### src/rtl/shifter_iter.sv
// ---------------------------------------------------------------------------
// shifter_iter
//
// Multi-cycle shifter shared beside the ALU. It accepts an operand, a shift
// amount and a mode (LSL, LSR, ASR, ROR). It then shifts a working copy by up
// to STEP bit positions per clock. The final value and the last bit shifted
// out are published together with a one-cycle done pulse.
//
// Parameters
//   WIDTH     operand width (power of 2, >= 4)
//   STEP      maximum shift applied per clock (1..WIDTH-1)
//   SW        shift-amount width, $clog2(WIDTH), derived
//
// Ports
//   clk        in   rising-edge clock
//   reset_n    in   synchronous active-low reset
//   start      in   request, sampled only while idle
//   op         in   mode: 00 LSL, 01 LSR, 10 ASR, 11 ROR
//   d_in       in   operand
//   shamt      in   shift amount 0..WIDTH-1
//   busy       out  high whenever the engine is not idle
//   done       out  one-cycle pulse, d_out/carry valid
//   d_out      out  result register
//   carry      out  last bit shifted/rotated out
//   state_dbg  out  current FSM state (0 IDLE, 1 SHIFT, 2 DONE)
//
// Handshake: a request is taken on any rising edge where start=1 and busy=0.
// While busy=1, start is ignored and nothing is queued. There is no
// backpressure on the result. done is high for exactly one cycle with the new
// d_out/carry, and busy is still high in that cycle. d_out/carry then hold
// until the next result replaces them.
// ---------------------------------------------------------------------------
module shifter_iter #(
    parameter  int WIDTH = 8,
    parameter  int STEP  = 3,
    localparam int SW    = $clog2(WIDTH)
) (
    input  logic             clk,
    input  logic             reset_n,
    input  logic             start,
    input  logic [1:0]       op,
    input  logic [WIDTH-1:0] d_in,
    input  logic [SW-1:0]    shamt,
    output logic             busy,
    output logic             done,
    output logic [WIDTH-1:0] d_out,
    output logic             carry,
    output logic [1:0]       state_dbg
);

    typedef enum logic [1:0] {
        IDLE  = 2'd0,
        SHIFT = 2'd1,
        DONE  = 2'd2
    } state_t;

    localparam logic [1:0] OP_LSL = 2'b00;
    localparam logic [1:0] OP_LSR = 2'b01;
    localparam logic [1:0] OP_ASR = 2'b10;
    localparam logic [1:0] OP_ROR = 2'b11;

    localparam logic [SW-1:0] STEP_V = SW'(STEP);

    state_t           state;
    logic [WIDTH-1:0] work;      // working value, never visible on d_out
    logic             work_c;    // last bit shifted out so far
    logic [SW-1:0]    rem;       // positions still to shift
    logic [1:0]       op_q;
    logic             sign_q;    // MSB of the original operand, ASR fill

    logic [SW-1:0]    k;         // positions shifted this clock
    logic [WIDTH-1:0] step_w;
    logic             step_c;

    assign state_dbg = state;

    assign k = (rem > STEP_V) ? STEP_V : rem;

    // One clock's worth of shifting is a chain of STEP single-bit stages.
    // Only the first k stages are enabled. The carry is the bit leaving on
    // the last enabled stage.
    always_comb begin
        step_w = work;
        step_c = work_c;
        for (int i = 0; i < STEP; i++) begin
            if (SW'(i) < k) begin
                unique case (op_q)
                    OP_LSL: begin
                        step_c = step_w[WIDTH-1];
                        step_w = {step_w[WIDTH-2:0], 1'b0};
                    end
                    OP_LSR: begin
                        step_c = step_w[0];
                        step_w = {1'b0, step_w[WIDTH-1:1]};
                    end
                    OP_ASR: begin
                        step_c = step_w[0];
                        step_w = {sign_q, step_w[WIDTH-1:1]};
                    end
                    OP_ROR: begin
                        step_c = step_w[0];
                        step_w = {step_w[0], step_w[WIDTH-1:1]};
                    end
                    default: begin
                        step_c = step_c;
                        step_w = step_w;
                    end
                endcase
            end
        end
    end

    always_ff @(posedge clk) begin
        if (!reset_n) begin
            state  <= IDLE;
            busy   <= 1'b0;
            done   <= 1'b0;
            d_out  <= '0;
            carry  <= 1'b0;
            work   <= '0;
            work_c <= 1'b0;
            rem    <= '0;
            op_q   <= OP_LSL;
            sign_q <= 1'b0;
        end else begin
            done <= 1'b0;
            unique case (state)
                IDLE: begin
                    if (start) begin
                        op_q   <= op;
                        sign_q <= d_in[WIDTH-1];
                        work   <= d_in;
                        work_c <= 1'b0;
                        rem    <= shamt;
                        busy   <= 1'b1;
                        if (shamt == '0) begin
                            // Nothing to shift: publish the operand directly.
                            d_out <= d_in;
                            carry <= 1'b0;
                            done  <= 1'b1;
                            state <= DONE;
                        end else begin
                            state <= SHIFT;
                        end
                    end
                end
                SHIFT: begin
                    work   <= step_w;
                    work_c <= step_c;
                    rem    <= rem - k;
                    if (rem == k) begin
                        d_out <= step_w;
                        carry <= step_c;
                        done  <= 1'b1;
                        state <= DONE;
                    end
                end
                DONE: begin
                    busy  <= 1'b0;
                    state <= IDLE;
                end
                default: begin
                    busy  <= 1'b0;
                    state <= IDLE;
                end
            endcase
        end
    end

endmodule

### config.mk
export PLATFORM = ihp-sg13g2
export DESIGN_NAME = shifter_iter
export DESIGN_NICKNAME = d
export VERILOG_FILES = /design/src/rtl/shifter_iter.sv
export SDC_FILE = /design/constraint.sdc
export NUM_CORES = 1
export LEC_CHECK = 0
export ABC_CLOCK_PERIOD_IN_PS = 1800
export BUFFER_PORTS_ARGS = -buffer_cell sg13g2_buf_4
export CORE_AREA = 17 17 99 102
export CTS_BUF_LIST = sg13g2_buf_8
export DETAILED_ROUTE_END_ITERATION = 8
export DIE_AREA = 0 0 116 119
export PLACE_DENSITY_LB_ADDON = 0.15
export SKIP_CTS_REPAIR_TIMING = 1
export SYNTH_ARGS = -nofsm -noshare
export SYNTH_HDL_FRONTEND = slang
export SYNTH_SLANG_ARGS = --single-unit
### constraint.sdc
create_clock -name clk -period 1.8 [get_ports clk]
set_input_delay 0.36 -clock clk [delete_from_list [all_inputs] [get_ports clk]]
set_output_delay 0.36 -clock clk [all_outputs]
set_load 0.005 [all_outputs]
==> results of run 1 <==
==> cell families after synthesis <==
logic type	after synthesis
simple gates	119
compound gates	60
buf+inv	30
flops	28
mux	10
other cells	1
==> stage by stage <==
stage               worst slack, ps  power [mW]  instances  utilization (%)  area, sq um
detailed placement              410        1.25        308             63.0         4080
global placement                433        1.24        308             63.0         4080
global route                    357        1.66        313             64.8         4200
floorplan                       633        1.15        275                -         3730
CTS                             470        1.59        313             64.8         4200
finish                          451        1.59        313             64.8         4200
==> critical path: cells and delay by family (launching register included) <==
family | cells | cell delay, ps
buffers and inverters | 3 | 470
AOI/OAI and AO/OA | 2 | 320
and+or+nand+nor | 2 | 250
DFF | 1 | 180
==> final timing paths <==
path	from	end	slack, ps	cells after the start
worst max-delay path	state_dbg[1]$_SDFFE_PN0P_	d_out[1]$_SDFFE_PN0P_	450	7
worst min-delay path	carry$_SDFFE_PN0P_	carry$_SDFFE_PN0P_	290	2
worst max register to register	state_dbg[1]$_SDFFE_PN0P_	d_out[1]$_SDFFE_PN0P_	450	7
worst min register to register	carry$_SDFFE_PN0P_	carry$_SDFFE_PN0P_	290	2
==> layout by cell type (no fill, tap or decap) <==
master and count:
sg13g2_dfrbpq_1 28, sg13g2_tiehi 28, sg13g2_buf_4 28, sg13g2_o21ai_1 27, sg13g2_nand3_1 27, sg13g2_nand2_1 24, sg13g2_buf_1 22, sg13g2_a21oi_1 19
sg13g2_nor2_1 13, sg13g2_inv_1 12, sg13g2_nand4_1 12, sg13g2_mux2_1 10, sg13g2_a221oi_1 10, sg13g2_and2_1 9, sg13g2_nor3_1 8, sg13g2_nand2b_1 7
sg13g2_nor2b_1 5, sg13g2_buf_8 5, sg13g2_or2_1 3, sg13g2_a22oi_1 3, sg13g2_or2_2 2, sg13g2_nand3b_1 2, sg13g2_and4_1 2, sg13g2_nand2b_2 1
sg13g2_a21o_1 1, sg13g2_nor2_2 1, sg13g2_or3_1 1, sg13g2_nor3_2 1, sg13g2_nor4_1 1, sg13g2_buf_2 1
==> sequential cells by signal (all words and copies together), names as in the netlist <==
| signal | count |
|---|---|
| op_q | 2 |
| done | 1 |
| rem | 3 |
| busy | 1 |
| state_dbg | 2 |
| carry | 1 |
| work | 8 |
| d_out | 8 |
| work_c | 1 |
| sign_q | 1 |
==> layout make-up <==
class                      instances  area [sq um]
tie                               28           203
multi-input combinational        189          1870
fill                             352          2280
inverter                          12          65.3
clock buffer                       5           118
sequential                        28          1370
timing repair buffer              51           575
==> cells in the mapped netlist (3+ instances only) <==
| cell | instances | area [sq um] |
|---|---|---|
| sg13g2_a21oi_1 | 19 | 172 |
| sg13g2_a221oi_1 | 10 | 145 |
| sg13g2_a22oi_1 | 3 | 32.5 |
| sg13g2_and2_1 | 9 | 81.6 |
| sg13g2_buf_1 | 7 | 50.8 |
| sg13g2_buf_2 | 3 | 27.2 |
| sg13g2_buf_4 | 5 | 72.6 |
| sg13g2_buf_8 | 3 | 70.8 |
| sg13g2_dfrbpq_1 | 28 | 1370 |
| sg13g2_inv_1 | 12 | 65.3 |
| sg13g2_mux2_1 | 10 | 181 |
| sg13g2_nand2_1 | 24 | 174 |
| sg13g2_nand2b_1 | 7 | 63.5 |
| sg13g2_nand3_1 | 27 | 245 |
| sg13g2_nand4_1 | 12 | 131 |
| sg13g2_nor2_1 | 13 | 94.3 |
| sg13g2_nor2b_1 | 5 | 45.4 |
| sg13g2_nor3_1 | 8 | 72.6 |
| sg13g2_o21ai_1 | 27 | 245 |
| sg13g2_or2_1 | 3 | 27.2 |
==> per-layer routing <==
layer | global-route usage (%) | part of all wire, %
Metal2 | 19.1 | 51
Metal3 | 11.8 | 45
Metal4 | 0.212 | 4.2
Metal5 | 0 | 0.15
==> power breakdown <==
part	internal (mW)	switching, mW	total [mW]
Clock	0.205	0.143	0.348
Sequential	0.907	0.0351	0.942
Combinational	0.131	0.169	0.301
==> results.txt, run 1 <==
- Number of global-route vias before repair: roughly 2,000
* Length of the first detailed-routing pass in iterations: 4
* Floorplan die area: between 0.01 and 0.015 sq mm
- Count of port buffers added during placement: 28
- WL per Instance: ~23 microns
- The number of endpoints with negative hold slack in the final report is 0.
- At the worst endpoint, the arrival time is 1370 ps.
- Cell variety after synth: 30
- Pwr Density: approximately 380 mW/mm^2
* Cell chain of the critical path: buf_1 -> nand2b_1 -> buf_2 -> buf_1 -> nor3_1 -> a221oi_1 -> a21oi_1
* Fmax: 0.741 GHz
- Fin crit period: 1350 ps
* Multiplexer share of the synthesized area: about 5%
- Setup violation total in the final timing report: 0
* Crit path required time: roughly 1800 ps
- Antenna violations before repair: 0
- Worst ir drop on vdd: 0.00261 V
- Combinational family with the most area after synthesis: simple AND/OR/NAND/NOR gates
- Tcrit/Tclk final: approximately three quarters
* Final HPWL from detailed placement: 5770 microns
- Metal3 WL post-DR: roughly 3200 microns
* Mean number of vias per cell: 6.12
- The tree is rooted in a sg13g2_buf_8.
- Of the cells placed in the final design, the portion with a size suffix greater than 1 is roughly 12%.
* Core Box Area: about 0.0065 sq mm
- Count of synthesis-stage warnings from yosys: 1
- Entering global routing, the biggest net connects 9 pins.
* Clock tree buffer depth: 2
- The synthesized design contains 28 register bits.
- The later pin in the worst-skew pair is clocked with a latency of about 140 ps.
- Boundary Pins: 29
* Mapped Area: between 0.003 and 0.004 sq mm
* Proportion of synthesized chip area in sequential cells: about two fifths
* Deepest level of the CTS H-tree: 2
* Effective utilization at floorplan: 54.5%
* Post-route setup TNS: 0 ps
- Worst hold slack across all endpoints: just under 300 ps
- Each instance of the synthesized netlist takes up on average about 14 sq um.
* Final slew viol count: 0
- Initial detailed-routing violation count: 162
- After detailed routing, the number of remaining DRC violations is 0.
- The max-fanout violation count was 0.
- Among all stages on the critical path, the largest delay is contributed by sg13g2_a221oi_1.
- Across the placement rows, the number of tap cells is 0.
- The worst setup path is of the flip-flop to flip-flop kind.
- Global routing consumed, over all layers together, between 7 and 8% of the routing resources.
* Worst min-delay path category: flip-flop to flip-flop
* Number of clock sinks: 28
* Area growth syn-to-layout: 18.9%
- The congestion estimate from routability-driven global placement came to around 0.51.
* Simple-gate portion of the synthesized area: 30.5%
- Between clock sinks in the finished design, the worst skew comes to ~4.0 ps.
* Worst rel slew slack: between 80% and 90%
- Transition time of the tightest slew-check pin: between 300 and 400 ps
- Xor-xnor portion of the synthesized cell area: 0%
- In the final design database the tool counted approximately 330 nets.
- Cell count after synthesis: 248
- Worst-path fanout max: 8
- Metal4 WL post-DR: approximately 300 microns
* Clock tree from TritonCTS: done
- STA classifies the critical path startpoint as a flip-flop.
* Die boundary width: 116 microns
* Leading register cell type out of synthesis: sg13g2_dfrbpq_1
- The cell that appears most often on the critical path is sg13g2_buf_1.
- TritonCTS buffer count: 5
- Across all layers, the routed design uses roughly 1,900 vias.
- For this block, wires on Metal2 add up to approximately 3700 microns.
- The flow ran to the end, and the final reports show no timing, DRC or antenna violations.
- Leak pwr: between 150 and 200 nW
* Clock-pin slew of the registers on the worst-case setup and hold paths: around 30 ps
- Setup repair after global routing left no endpoint under its margin.
* Total Routed Length: approximately 7200 microns
- Max Cap Viol: 0
- Number of inserted diodes: 0
- Compound-gate portion of the synthesized area: approximately 17%
* Delay of the slowest cell on the worst path: 220 ps
* Gr ovfl total: 0
- Worst setup EP type: flip-flop
- In this run the vertical extent of the chip is ~120 microns.
* Wire length of the first global-routing pass: about 12,000 microns
- Rows: 21
- In this run the remaining antenna-violating nets after routing total 0.
Power figures use the tool's default switching activity.
==> run 2, diff against run 1 <==
Settings changed: ABC_AREA set to 1, ABC_CLOCK_PERIOD_IN_PS 1800 to 1300, CORE_AREA 17 17 99 102 to 17 17 97 100, DIE_AREA 0 0 116 119 to 0 0 114 117.
Clock period 1.8 ns to 1.3 ns, I/O delays scaled along.
==> results.txt, run 2 <==
- Walking the worst path, the cells encountered are inv_4 -> nand2_2 -> buf_8 -> nand2_1 -> nand3_1 -> nor2b_2 -> a22oi_1 -> nand2b_1 -> nand3_1 -> o21ai_1 -> a21oi_1.
* Storage cell area: 0.00138 sq mm (+0.53%)
* Core Box Area: 0.00633 sq mm (-2.4%)
- Library cell with the highest instance count after synthesis: sg13g2_nand2_1
- Number of clock sinks: 28 (unchanged)
- Leaving out fill and tap cells, the most frequent cell in the layout is sg13g2_nand2_1.
- Number of storage elements in the synthesis netlist: 28 (unchanged)
* R2R Setup Slk: -90 ps (-540 ps)
* Gr ovfl total: 0 (unchanged)
* Post-route setup TNS: -720 ps (-720 ps)
- Length of the first detailed-routing pass in iterations: 4 (unchanged)
- The ratio of total power to cell area came to 574 mW/mm^2 (+51%).
- Number of global-route vias before repair: 1,997 (+1.2%)
- Count of port buffers added during placement: 28 (unchanged)
* Worst-path fanout max: 5 (-3)
- The peak per-stage delay on the critical path was 200 ps (-20 ps).
- The total of endpoints with negative setup slack in the final report is 18 (+18).
* Top cells by count, synth: sg13g2_nand2_1 (58), sg13g2_o21ai_1 (31), sg13g2_a21oi_1 (30)
- Run status: complete, but fails checks
- Cell area after layout: 0.00443 sq mm (+5.6%)
* Final HPWL from detailed placement: 5770 microns (about the same)
- The part of the cycle the worst path needs came to 107% (+32 points).
- The share of the yosys chip area belonging to registers was 40.2% (+1.3 points).
* Crit path required time: 1310 ps (-510 ps)
* Final slew viol count: 0 (unchanged)
* Sequential share of power: 52.5% (-6.7 points)
* TritonCTS buffer count: 5 (unchanged)
- Boundary Pins: 29 (unchanged)
- Cell taking the most area after synthesis: sg13g2_dfrbpq_1
* Proportion of power drawn by the clock network: 18.5% (-3.4 points)
* Worst min-delay path category: input port to flip-flop
- Filler cell count: 368 (+4.5%)
- The area enclosed by the die boundary came to 0.0133 sq mm (-3.4%).
* WS Path Type: flip-flop to flip-flop
- Area share of the leading cell type in the synthesized netlist: 40.2% (+1.3 points)
- The share of post-route cells with drive strength above 1 was 21.0% (+8.5 points).
- Overall die height: 117 microns (-1.7%)
- Setup repair after global routing could not meet its margin everywhere.
- Ranked by total cell area, the synthesized netlist is headed by sg13g2_dfrbpq_1 (40%), sg13g2_nand2_1 (12%), sg13g2_o21ai_1 (8.2%), sg13g2_a21oi_1 (8.0%), sg13g2_nand3_1 (4.5%).
* Total power: 2.54 mW (+60%)
- Tot GR Track Use: 7.51% (+0.015 points)
- The setup clock skew after layout is 1.72 ps (-2.27 ps).
- Slowest cell on the critical path: sg13g2_dfrbpq_2
- Deepest level of the CTS H-tree: 2 (unchanged)
- The per-cell routed wire length is 19.8 microns (-14%).
- The net switching power is 0.653 mW (+88%).
- Leading register cell type out of synthesis: sg13g2_dfrbpq_1
* Clock tree from TritonCTS: done
* Commonest cells after routing, fill and taps aside: sg13g2_nand2_1 (55), sg13g2_buf_1 (32), sg13g2_o21ai_1 (31)
- Transition time of the tightest slew-check pin: 205 ps (-152 ps)
- Count of synthesis-stage warnings from yosys: 1 (unchanged)
* Routed vias: 1,971 (+3.0%)
- Most common cell type on the critical path: sg13g2_nand3_1
* Die boundary width: 114 microns (-1.7%)
* Fmax: 0.720 GHz (-2.9%)
- In the final layout, the registers with the most flip-flops are d_out: 8 flops, work: 8 flops, rem: 3 flops.
* Worst rel slew slack: 91.8% (+6.1 points)
- The worst setup path is launched from a flip-flop.
* Residual DRC: 0 (unchanged)
- Number of max-fanout violations in the final report: 0 (unchanged)
- Clock tree root driver cell: sg13g2_buf_8
- Pin count of the biggest net entering global routing: 9 (unchanged)
- The internal power contribution is 1.89 mW (+52%).
* Clock-pin slew of the registers on the worst-case setup and hold paths: 30 ps (about the same)
- Layout net count: 380 (+15%)
- Worst setup EP type: flip-flop
- Inst Count DP: 349 (+13%)
- The final routed wirelength across all metal layers was 7180 microns (-0.62%).
- Failing checks: setup timing
- The number of diodes is 0 (unchanged).
* Leak pwr: 134 nW (-17%)
- Wire length of the first global-routing pass: 11,500 microns (-2.7%)
* Post-synthesis area per instance: 12.7 sq um (-11%)
* Post-layout instance count excluding filler cells: 362 (+16%)
- Switching share of power: 25.7% (+3.8 points)
* Data arrival, critical path: 1400 ps (+30 ps)
- The clock latency of the later-clocked register in the worst-skew pair came to 140 ps (about the same).
- Clock tree buffer depth: 2 (unchanged)
* Area growth syn-to-layout: 29.8%
- The time the final worst path needs with I/O delays and setup is 1390 ps (+39.8 ps).
* Worst setup slack after layout: -88.9 ps (-540 ps)
- The starting density of the core is 54.0% (-0.52 points).
* Cell variety after synth: 23 (-23%)
* Power share of the combinational group: 29.0% (+10 points)
- Hold Violations, Final: 0 (unchanged)
- The number of max-capacitance violations reported came to 0 (unchanged).
* Area of the multi-input gates: 0.00179 sq mm (-3.9%)
* Antenna violation net count after detailed routing: 0 (unchanged)
- Worst ir drop on vdd: 0.00856 V (+230%)
* Mean number of vias per cell: 5.44 (-11%)
- The placed cell area came to 0.00415 sq mm (+1.7%).
- The number of antenna violations at the first check in global routing is 0 (unchanged).
- Mapped Area: 0.00341 sq mm (-3.3%)
- The well tap count is 0 (unchanged).
* Rows: 21 (unchanged)
- The final weighted congestion in routability-driven placement was 0.472 (-7.0%).
* Cell count after synthesis: 269 (+8.5%)
- Initial detailed-routing violation count: 101 (-38%)
## run 2: cell types whose count changed in the layout (fill, tap and decap cells not counted), sizes merged, moves of 8 or more
| cell | delta |
|---|---|
| nand4 | -12 |
| a21oi | +11 |
| a22oi | +8 |
| inv | +16 |
| nor2 | +9 |
| mux2 | -10 |
| a221oi | -8 |
| nand3 | -10 |
| buf | +20 |
| nand2 | +39 |
## run 2: critical path, delay by kind of cell (launching register included)
family | cells | cell delay (ps)
simple gates | 6 | 520
compound gates | 3 | 390
flops | 1 | 200
buf+inv | 2 | 140
## run 2: cell families (layout without fill, tap and decap cells)
kind of cell	Yosys count	in the layout	share of synthesized area (%)
compound gates	74	74	20.6
buf+inv	38	104	8.40
flops	28	28	40.2
other cells	1	28	0.213
simple gates	128	128	30.7
## run 2: through the flow
step | utilization [%] | worst slack [ps] | hold WS, ps
floorplan | - | 114 | 284
global placement | 65.6 | -72.7 | 299
detailed placement | 65.6 | -61.9 | 300
CTS | 67.5 | -88.8 | 278
global route | 70.1 | -208 | 274
finish | 70.1 | -88.9 | 284
## run 2: power groups by stage
stage	clock, mW	sequential [mW]	combinational, mW
after floorplan	0	1.33	0.453
after global placement	0	1.34	0.640
after detailed placement	0	1.34	0.648
after CTS	0.482	1.33	0.652
after global routing	0.516	1.34	0.818
final	0.471	1.34	0.737
## run 2: path summary, 6_finish.rpt
check / depth (start not counted) / start / end
max: 11 / op_q[0]$_SDFFE_PN0P_ / work[3]$_SDFFE_PN0P_
min: 3 / d_in[7] / sign_q$_SDFFE_PN0P_
max reg2reg: 11 / op_q[0]$_SDFFE_PN0P_ / work[3]$_SDFFE_PN0P_
min reg2reg: 2 / busy$_SDFFE_PN0P_ / busy$_SDFFE_PN0P_
## run 2: per-layer routing
layer / GRT usage (%) / vias up / wire length [microns]
Metal4: 0 / 0 / 204
Metal2: 18.7 / 859 / 3960
Metal5: 0 / - / 0
Metal1: - / 1073 / -
Metal3: 11.9 / 39 / 3020
## run 2: cell type report
type | count | area share [%]
Tie cell | 28 | 4.58
Sequential cell | 28 | 31.1
Inverter | 28 | 3.77
Timing Repair Buffer | 71 | 17.4
Multi-Input combinational cell | 202 | 40.4
Clock buffer | 5 | 2.66
